[src/rtl/alu_arbiter.sv]
// alu_arbiter: sequencer and two-port round-robin arbiter for a shared,
// purely combinational N-bit ALU (AND/OR/ADD/SUB).
//
// Flow: IDLE (grant one requester, latch its op) -> EXEC (ALU inputs come
// from registers; result and carry are captured at the end of the cycle)
// -> RESP (registered response is held until the consumer takes it).
// Accept in cycle t, response valid from t+2, next accept possible in t+3.
//
// Ports:
//   clk_i, rst_n_i                 clock (rising edge), async active-low reset
//   req0_* / req1_*                requester valid/ready/op/operands
//   rsp_valid_o, rsp_ready_i       back-pressured response handshake
//   rsp_result_o, rsp_carry_o      registered ALU result and carry
//   rsp_id_o                       requester that issued the op
//   alu_control_o, alu_a_o/b_o     registered drive to the ALU
//   alu_result_i, alu_carry_i      ALU outputs
//   busy_o                         high whenever the FSM is not in IDLE
//
// Build option: ALU_ARB_FIXED_PRIO_EN
//   defined   -> requester 0 always wins contention (last_id still tracked)
//   undefined -> round-robin on contention (default)

module alu_arbiter #(
  parameter int N = 64
) (
  input  logic         clk_i,
  input  logic         rst_n_i,
  input  logic         req0_valid_i,
  output logic         req0_ready_o,
  input  logic [1:0]   req0_op_i,
  input  logic [N-1:0] req0_a_i,
  input  logic [N-1:0] req0_b_i,
  input  logic         req1_valid_i,
  output logic         req1_ready_o,
  input  logic [1:0]   req1_op_i,
  input  logic [N-1:0] req1_a_i,
  input  logic [N-1:0] req1_b_i,
  output logic         rsp_valid_o,
  input  logic         rsp_ready_i,
  output logic [N-1:0] rsp_result_o,
  output logic         rsp_carry_o,
  output logic         rsp_id_o,
  output logic [1:0]   alu_control_o,
  output logic [N-1:0] alu_a_o,
  output logic [N-1:0] alu_b_o,
  input  logic [N-1:0] alu_result_i,
  input  logic         alu_carry_i,
  output logic         busy_o
);

  typedef enum logic [1:0] {
    IDLE = 2'b00,
    EXEC = 2'b01,
    RESP = 2'b10
  } state_t;

  state_t         state_r;
  state_t         state_next_s;
  logic           gnt0_s;
  logic           gnt1_s;
  logic           last_id_r;
  logic [1:0]     op_r;
  logic [N-1:0]   a_r;
  logic [N-1:0]   b_r;
  logic           id_r;
  logic [N-1:0]   result_r;
  logic           carry_r;

  // Grant selection; only IDLE may grant, so readies never depend on rsp_ready_i
  always_comb begin
    gnt0_s = 1'b0;
    gnt1_s = 1'b0;
    if (state_r == IDLE) begin
      if (req0_valid_i && req1_valid_i) begin
`ifdef ALU_ARB_FIXED_PRIO_EN
        gnt0_s = 1'b1;
`else
        // last_id resets to 1, so requester 0 wins the first contention
        if (last_id_r) begin
          gnt0_s = 1'b1;
        end else begin
          gnt1_s = 1'b1;
        end
`endif
      end else if (req0_valid_i) begin
        gnt0_s = 1'b1;
      end else if (req1_valid_i) begin
        gnt1_s = 1'b1;
      end else begin
        gnt0_s = 1'b0;
        gnt1_s = 1'b0;
      end
    end else begin
      gnt0_s = 1'b0;
      gnt1_s = 1'b0;
    end
  end

  // Next-state logic
  always_comb begin
    state_next_s = state_r;
    case (state_r)
      IDLE: begin
        if (gnt0_s || gnt1_s) begin
          state_next_s = EXEC;
        end else begin
          state_next_s = IDLE;
        end
      end
      EXEC: state_next_s = RESP;
      RESP: begin
        if (rsp_ready_i) begin
          state_next_s = IDLE;
        end else begin
          state_next_s = RESP;
        end
      end
      default: state_next_s = IDLE;
    endcase
  end

  // State register
  always_ff @(posedge clk_i or negedge rst_n_i) begin
    if (!rst_n_i) begin
      state_r <= IDLE;
    end else begin
      state_r <= state_next_s;
    end
  end

  // Operand latch on grant, result/carry capture at the end of EXEC
  always_ff @(posedge clk_i or negedge rst_n_i) begin
    if (!rst_n_i) begin
      last_id_r <= 1'b1;
      op_r      <= 2'b00;
      a_r       <= '0;
      b_r       <= '0;
      id_r      <= 1'b0;
      result_r  <= '0;
      carry_r   <= 1'b0;
    end else begin
      case (state_r)
        IDLE: begin
          if (gnt0_s || gnt1_s) begin
            op_r      <= gnt1_s ? req1_op_i : req0_op_i;
            a_r       <= gnt1_s ? req1_a_i  : req0_a_i;
            b_r       <= gnt1_s ? req1_b_i  : req0_b_i;
            id_r      <= gnt1_s;
            last_id_r <= gnt1_s;
          end
        end
        EXEC: begin
          result_r <= alu_result_i;
          // op[1] set means ADD/SUB; logical ops never report a carry
          carry_r  <= op_r[1] & alu_carry_i;
        end
        default: begin
          result_r <= result_r;
        end
      endcase
    end
  end

  assign req0_ready_o  = gnt0_s;
  assign req1_ready_o  = gnt1_s;
  assign rsp_valid_o   = (state_r == RESP);
  assign rsp_result_o  = result_r;
  assign rsp_carry_o   = carry_r;
  assign rsp_id_o      = id_r;
  assign alu_control_o = op_r;
  assign alu_a_o       = a_r;
  assign alu_b_o       = b_r;
  assign busy_o        = (state_r != IDLE);

endmodule

[config.mk]
export PLATFORM = asap7
export DESIGN_NAME = alu_arbiter
export DESIGN_NICKNAME = d
export VERILOG_FILES = /design/src/rtl/alu_arbiter.sv
export SDC_FILE = /design/constraint.sdc
export NUM_CORES = 1
export LEC_CHECK = 0
export BUFFER_PORTS_ARGS = -buffer_cell BUFx2_ASAP7_75t_R
export CORE_MARGIN = 0.75
export CORE_UTILIZATION = 35
export CORNER = TC
export DETAILED_ROUTE_END_ITERATION = 7
export HOLD_SLACK_MARGIN = 2.0
export PLACE_DENSITY = 0.76
export SETUP_SLACK_MARGIN = 20.0
export SKIP_LAST_GASP = 1
export SYNTH_ARGS = -nofsm -noshare
export SYNTH_HDL_FRONTEND = slang
export SYNTH_SLANG_ARGS = --single-unit
[constraint.sdc]
# times in ps, capacitances in fF
create_clock -name clk_i -period 260 [get_ports clk_i]
set_input_delay 13 -clock clk_i [delete_from_list [all_inputs] [get_ports clk_i]]
set_output_delay 13 -clock clk_i [all_outputs]
set_load 1 [all_outputs]
==> run summary, run 1 <==
Core Region - 402 sq um
vias post-DR - 19300
CP arrival - 375 ps
syn_area_per_cell - 0.139 sq um
H-tree depth - 4
clock skew after layout - 5.37 ps
die span in x - 21.7 um
fillers - 1350
Max VDD drop - 7520 uV
DP Wirelength - 3.28 mm
root buf cell - BUFx4
HP Class - input pin to register
Pwr Density - 22300 nW/um^2
TritonCTS Sinks - 199
number of detailed-route iterations in the first pass - 6
synthesized netlist cell count - 1027
dpl ws - -17.1 ps
worst-skew pair later-pin latency - 90 ps
Reg clk slew, reported paths - 22 ps
maxcap violations - 0
nets - 2967
Initial Util - 35.4%
Cell Area, Synth - 142 sq um
final WL - 6.98 mm
# port buffers - 529
max-slew violations - 0
placed insts - 1859
Crit. End Element - register
#FFs+latches synth - 199
WL M2 - 1.73 mm
commonest non-fill, non-tap cells in the layout - 1380 x BUFx2, 261 x OR3x1, 200 x INVx1, 199 x DFFASRHQNx1, 199 x TIEHIx1
synth top area cells - DFFASRHQNx1 53%, OR3x1 16%, OA211x2 11%
Worst EP required - 343 ps
area share of the largest cell type after synthesis - 53.0%
failing checks - setup timing
Final Cycle Share - 112%
dominant cell type by area after synthesis - DFFASRHQNx1
clk buf depth - 2
Yosys warning count - 1
DR vias/cell - 6.91
ant diodes - 0
fmax - 3420 MHz
gr ovfl total - 0
vias in the first global route - 15000
reg2reg setup slack - -32 ps
final instance count without filler cells - 2798
status - finished, violations left
Leakage - 217 nW
area delta synth->final - 91.7%
GRT Util Overall - 13.1%
Final setup viols - 197
fin crit period - 292 ps
TritonCTS clock tree - built
commonest non-fill, non-tap cell in the layout - BUFx2
M3 Wirelength - 3.60 mm
DR DRC count - 0
Crit Path Class - register to register
final hold vios - 0
Yosys cell types - 18
# rows - 74
ANT nets after route - 0
RSZ-0062 raised after global routing - yes
IO Pins - 530
RePlAce Congestion - 0.621
CP Launch Type - register
setup_tns - -3587 ps
share of layout cells above drive strength 1 - 62.6%
hold depth - 5
largest net degree at the start of global routing - 55
Worst Path Max Fanout - 30
DR WL M4 - 1.12 mm
die extent in y - 21.7 um
headroom to the max-slew limit - 30.0%
worst-case reg-to-reg path depth - 8
post-synthesis sequential area ratio - 53.0%
drt initial violations - 521
Least-Margin Pin Slew - 224 ps
drt wl/cell - 2.49 um
area of the die - 469 sq um
final setup margin - -32.4 ps
Num CTS Buffers - 17
first-pass GRT wire length - 7.92 mm
## timing repair
action                                  4_1_cts  5_1_grt
resized for setup                           107       26
cloned                                       20        5
endpoints found under the setup margin      198      199
hold endpoints to repair                    398      197
setup buffers                                23        3
pin swaps                                    20       10
hold buffers                                389      467
## cell usage after synthesis
library cell and n:
TIEHIx1 1, INVx2 1, OA21x2 2, BUFx2 62, OAI21x1 3, OR3x1 261, NAND3x1 1, AND3x1 65
INVx1 203, AND2x4 1, AO21x2 1, DFFASRHQNx1 199, AO21x1 65, BUFx6f 4, AND2x2 2, NAND2x1 1
BUFx3 25, OA211x2 130
## worst max-delay path, cell delays in order (launching register included)
cell	delay, ps
DFFASRHQNx1	64
BUFx3	26
AND2x4	21
OAI21x1	17
BUFx6f	26
BUFx12f	22
BUFx12f	23
OR3x1	34
OA211x2	39
## routing by layer
layer	GRT usage (%)	share of wire (%)	vias up
M1	-	-	6475
M2	26.8	25	9761
M3	26.7	52	2550
M4	5.52	16	550
M5	5.48	7.3	6
M6	0	0.029	4
M7	0.178	0.11	-
## worst paths after layout
kind                                          to    startpoint
worst max-delay path                 alu_b_o[43]    state_r[0]
worst min-delay path                 alu_b_o[59]  req0_b_i[59]
worst max register to register       alu_b_o[43]    state_r[0]
worst min register to register          rsp_id_o      rsp_id_o
max in group asynchronous            alu_b_o[27]       rst_n_i
min in group asynchronous       rsp_result_o[24]       rst_n_i
## area by class of cell
class                           count  area, sq um  share of cell area [%]
Tie cell                          199         8.70                    3.19
Tap cell                          148         4.32                    1.58
Clock buffer                       18         3.54                    1.30
Multi-Input combinational cell    532         50.9                    18.7
Timing Repair Buffer             1484          119                    43.5
Inverter                          204         9.10                    3.33
Sequential cell                   199         75.4                    27.7
Clock inverter                     14         2.25                   0.823
## through the flow
stage | cell area, sq um | hold WS (ps) | utilization (%) | power (mW)
after floorplan | 153 | -13.7 | - | 3.68
after global placement | 193 | 32.7 | 47.9 | 4.43
after detailed placement | 193 | 33.8 | 47.9 | 4.46
after CTS | 236 | -34.3 | 58.8 | 5.65
after global routing | 273 | -3.74 | 67.8 | 6.20
final | 273 | 2.35 | 67.8 | 6.08
## flip-flops by register name, summed over array words and instances (netlist names)
name           cells
alu_b_o           64
rsp_id_o           1
rsp_result_o      64
rsp_carry_o        1
alu_a_o           64
last_id_r          1
state_r            2
alu_control_o      2
## cells by family (layout without fill, tap and decap cells)
| logic type | count (synthesis) | in the layout | synth area share (%) |
|---|---|---|---|
| AOI/OAI and AO/OA | 201 | 201 | 15.1 |
| buffers and inverters | 295 | 1720 | 11.4 |
| and+or+nand+nor | 331 | 331 | 20.4 |
| DFF | 199 | 199 | 53.0 |
| other | 1 | 199 | 0.0307 |
## power breakdown
part           leakage (nW)  internal (mW)  switching, mW
Sequential             36.3           1.60          0.169
Combinational           174           1.91           1.70
Clock                  7.00          0.315          0.387
Total                   217           3.83           2.26
(Power assumes the default switching activity.)
==> run 2: changes to the inputs <==
--- a/config.mk
+++ b/config.mk
@@ -7,3 +7,2 @@
 export LEC_CHECK = 0
-export BUFFER_PORTS_ARGS = -buffer_cell BUFx2_ASAP7_75t_R
 export CORE_MARGIN = 0.75
@@ -12,4 +11,5 @@
 export DETAILED_ROUTE_END_ITERATION = 7
+export DONT_BUFFER_PORTS = 1
 export HOLD_SLACK_MARGIN = 2.0
-export PLACE_DENSITY = 0.76
+export PLACE_DENSITY = 0.63
 export SETUP_SLACK_MARGIN = 20.0
==> constraint.sdc (replaced) <==
# times in ps, capacitances in fF
create_clock -name clk_i -period 260 [get_ports clk_i]
set_input_delay 65 -clock clk_i [delete_from_list [all_inputs] [get_ports clk_i]]
set_output_delay 65 -clock clk_i [all_outputs]
set_load 1 [all_outputs]
==> run 2 against run 1 <==
The run ends with hold timing, setup timing unresolved. Total power shrank 2.1%. Global-route usage down 2.3 points. Hold slack lost 53 ps. Critical endpoint is now alu_b_o[24]. Largest cell class is now registers.
==> run summary, run 2 (same netlist as run 1, synthesis figures left out) <==
Reg-to-Reg Start - state_r[0]
H-tree depth - 4
headroom to the max-slew limit - 11.0%
Fin Hold WS - -50.9 ps
ANT nets after route - 0
gr ovfl total - 0
final WL - 4.83 mm
Least-Margin Pin Slew - 285 ps
commonest non-fill, non-tap cell in the layout - OR3x1
# rows - 74
placed insts - 1318
DP Wirelength - 2.79 mm
DR vias/cell - 7.77
CP arrival - 403 ps
worst-skew pair later-pin latency - 89 ps
clock skew after layout - 5.45 ps
Final setup viols - 161
area of the die - 469 sq um
final setup margin - -61.3 ps
GRT Util Overall - 10.8%
fmax - 3110 MHz
share of layout cells above drive strength 1 - 35.7%
DR DRC count - 0
max-slew violations - 0
drt initial violations - 281
HP Class - input pin to asynchronous set/reset pin
TritonCTS Sinks - 199
die span in x - 21.7 um
final hold vios - 172
root buf cell - BUFx4
largest net degree at the start of global routing - 200
vias post-DR - 12500
maxcap violations - 0
vias in the first global route - 10600
IO Pins - 530
die extent in y - 21.7 um
fin util - 49.5%
Pwr Density - 29900 nW/um^2
area delta synth->final - 39.9%
Crit. End Element - register
Max VDD drop - 8440 uV
RSZ-0062 raised after global routing - yes
Reg clk slew, reported paths - 20 ps
critical path launch point - state_r[0]
Core Region - 402 sq um
fin crit period - 321 ps
final instance count without filler cells - 1615
nets - 1784
Leakage - 164 nW
Initial Util - 35.4%
TritonCTS clock tree - built
commonest non-fill, non-tap cells in the layout - 261 x OR3x1, 199 x DFFASRHQNx1, 199 x TIEHIx1, 151 x INVx1, 143 x BUFx2
ant diodes - 0
Final Cycle Share - 124%
dpl ws - -11.3 ps
Worst EP required - 342 ps
number of detailed-route iterations in the first pass - 4
clk buf depth - 2
status - finished, violations left
Worst Path Max Fanout - 7
# port buffers - 0
Num CTS Buffers - 17
Crit Path Class - register to register
failing checks - hold timing, setup timing
RePlAce Congestion - 0.587
drt wl/cell - 2.99 um
first-pass GRT wire length - 6.32 mm
CP Launch Type - register
run 2: through the flow:
step | setup TNS, ps | instance area, sq um | total power [mW]
floorplan | -108 | 153 | 3.68
global placement | -234 | 153 | 3.86
detailed placement | -480 | 153 | 3.87
CTS | -4718 | 179 | 5.17
global route | -7868 | 199 | 6.12
finish | -6492 | 199 | 5.96
run 2: path summary, 6_finish.rpt:
path,endpoint,cells after the start,slack (ps)
worst max register to register,alu_b_o[24],10,-61
max in group asynchronous,last_id_r,0,209
min in group clk_i,rsp_result_o[40],3,7
worst min-delay path,alu_a_o[19],0,-51
worst min register to register,last_id_r,1,57
worst max-delay path,alu_b_o[24],10,-61
run 2: area by class of cell:
cell class | count | area (sq um)
tap | 148 | 4.32
multi-input combinational | 532 | 50.9
clock buffer | 20 | 3.95
timing repair buffer | 298 | 43.7
fill | 1780 | 203
sequential | 199 | 75.4
clock inverter | 12 | 1.53
timing repair inverter | 3 | 0.496
inverter | 204 | 9.96
tie | 199 | 8.70
run 2: metal layers:
layer	global-route usage [%]	share of wire, %	routed length, um	vias to the layer above
M5	5.75	7.9	384	4
M3	19.7	45	2190	1487
M6	0.106	0.10	5	0
M7	0	0	0	-
M1	-	-	-	4109
M4	5.96	17	819	424
M2	22.5	30	1440	6518
run 2: worst max-delay path: stages (launching register included):
cell         delay, ps
DFFASRHQNx1         61
BUFx3               24
BUFx6f              16
AND2x4              19
OAI21x1             23
BUFx6f              29
BUFx12f             20
BUFx12f             20
BUFx12f             22
OR3x1               32
OA211x2             37
run 2: repair_timing:
action / in CTS / in global routing
resized for setup: 171 / 199
cloned: 32 / 46
hold endpoints to repair: 265 / 249
setup buffers: 26 / 20
endpoints found under the setup margin: 203 / 343
pin swaps: 32 / 127
hold buffers: 85 / 57
run 2: power breakdown:
part	internal (mW)	total [mW]	switching (mW)
registers	1.60	1.75	0.156
clock network	0.344	0.716	0.372
logic	1.93	3.49	1.56
==> run 3: changes to the inputs <==
CORE_UTILIZATION = 30   (was 35)
PLACE_DENSITY = 0.58   (was 0.63)
TNS_END_PERCENT = 10   (was unset)
clock period = 262 ps   (was 260 ps; I/O delays follow)
==> run 3 against run 2 <==
The flow finishes with violations (slew limit, setup timing). Clock-buffer cell count did not move. Flip-flop and latch count did not move. Cell count fell by 9.5%. Sequential power barely moved. Core utilization fell by 13 points. Highest routed layer unchanged.
==> run summary, run 3 (same netlist as run 1, synthesis figures left out) <==
status - finished, violations left
failing checks - slew limit, setup timing
first-pass GRT wire length - 5.76 mm
ANT nets after route - 0
DR vias/cell - 7.61
commonest non-fill, non-tap cells in the layout - 261 x OR3x1, 200 x INVx1, 199 x DFFASRHQNx1, 199 x TIEHIx1, 130 x OA211x2
placed cell areas - 153 sq um
Max VDD drop - 9850 uV
worst-case reg-to-reg path depth - 9
vias in the first global route - 10200
Reg clk slew, reported paths - 17 ps
reg2reg setup slack - -37 ps
critical path launch point - state_r[1]
Worst Path Max Fanout - 20
root buf cell - BUFx8
# rows - 80
TritonCTS clock tree - built
area of the die - 542 sq um
max-slew violations - 61
CP arrival - 370 ps
# port buffers - 0
RSZ-0062 raised after global routing - yes
Critical R2R Capture - alu_a_o[45]
clk buf depth - 2
Core Region - 470 sq um
Max stage delay cell, worst path - DFFASRHQNx1
area delta synth->final - 20.8%
CP Launch Type - register
hold depth - 2
share of layout cells above drive strength 1 - 23.7%
Reg-to-Reg Start - state_r[1]
number of detailed-route iterations in the first pass - 4
drt initial violations - 315
crit-path max cell delay - 64 ps
Num CTS Buffers - 17
fin area - 172 sq um
final WL - 4.16 mm
RePlAce Congestion - 0.581
commonest non-fill, non-tap cell in the layout - OR3x1
ant diodes - 0
Worst EP required - 333 ps
fillers - 2195
Leakage - 117 nW
Final setup viols - 157
DR DRC count - 0
clock skew after layout - 7.20 ps
CP Capture Point - alu_a_o[45]
vias post-DR - 11100
Crit Path Class - register to register
maxcap violations - 0
H-tree depth - 4
Least-Margin Pin Slew - 400 ps
die span in x - 23.3 um
largest net degree at the start of global routing - 200
Pwr Density - 29300 nW/um^2
drt wl/cell - 2.84 um
GRT Util Overall - 8.59%
Crit. End Element - register
gr ovfl total - 0
IO Pins - 530
final hold vios - 0
worst-skew pair later-pin latency - 81 ps
Initial Util - 30.3%
TritonCTS Sinks - 199
cells along the critical path - BUFx3, BUFx3, AND2x4, OAI21x1, BUFx6f, BUFx12f, BUFx12f, OR3x1, OA211x2
Final Cycle Share - 114%
headroom to the max-slew limit - -24.9%
nets - 1619
die extent in y - 23.3 um
DP Wirelength - 2.87 mm
Tot Pwr - 5.04 mW
fmax - 3350 MHz
final setup margin - -36.7 ps
HP Class - input pin to register
fin crit period - 299 ps
==> run 3: power breakdown <==
| group | switching [mW] | internal (mW) | total, mW | leakage [nW] |
|---|---|---|---|---|
| clock network | 0.405 | 0.501 | 0.907 | 10.8 |
| logic | 1.27 | 1.14 | 2.41 | 69.7 |
| registers | 0.128 | 1.59 | 1.72 | 36.3 |
==> run 3: routing by layer <==
layer	share of wire (%)	wire [um]	vias up	track usage, %
M1	-	-	3779	-
M2	32	1330	5842	17.7
M3	42	1750	1135	15.2
M4	17	710	369	5.91
M5	8.8	365	6	4.17
M6	0.024	1	0	0
M7	0	0	-	0
==> run 3: worst min path at each step <==
stage                  endpoint         start
CTS                  alu_b_o[2]       rst_n_i
floorplan             last_id_r       rst_n_i
detailed placement   alu_b_o[2]       rst_n_i
global placement     alu_b_o[6]       rst_n_i
finish              alu_b_o[45]  req0_b_i[45]
global route        alu_a_o[53]  req1_a_i[53]
==> run 3: timing repair <==
item                                   CTS  global route
cloned                                   5            10
hold buffers                            66             2
pin swaps                                2             1
setup endpoints to repair              188           208
endpoints found under the hold margin  264           163
setup buffers                           14             1
resized for setup                       37            35
==> run 3: critical path: cells and delay by family, from the launching register on <==
kind | cells | cell delay (ps)
flip-flops | 1 | 64
AO/OA/AOI/OAI | 2 | 58
AND/OR/NAND/NOR | 2 | 49
buffers and inverters | 5 | 110
==> run 3: layout make-up <==
type	count	area [sq um]	share of cell area, %
Sequential cell	199	75.4	43.9
Clock buffer	20	5.83	3.39
Clock inverter	12	1.91	1.11
Timing Repair Buffer	136	15.5	9.02
Tap cell	160	4.67	2.71
Multi-Input combinational cell	532	50.7	29.5
Inverter	204	9.17	5.33
Tie cell	199	8.70	5.06
==> run 3: through the flow <==
stage               TNS [ps]  hold slack, ps  utilization [%]  setup slack [ps]  cells
finish                 -4118            9.88             36.6             -36.7   1462
global route           -6090            2.63             36.6             -48.0   1462
CTS                    -4962           -46.9             35.9             -41.5   1449
detailed placement      -916            49.5             32.6             -11.6   1332
global placement        -671            49.9             32.6             -9.32   1332
floorplan                  0            38.8                -             0.517   1225
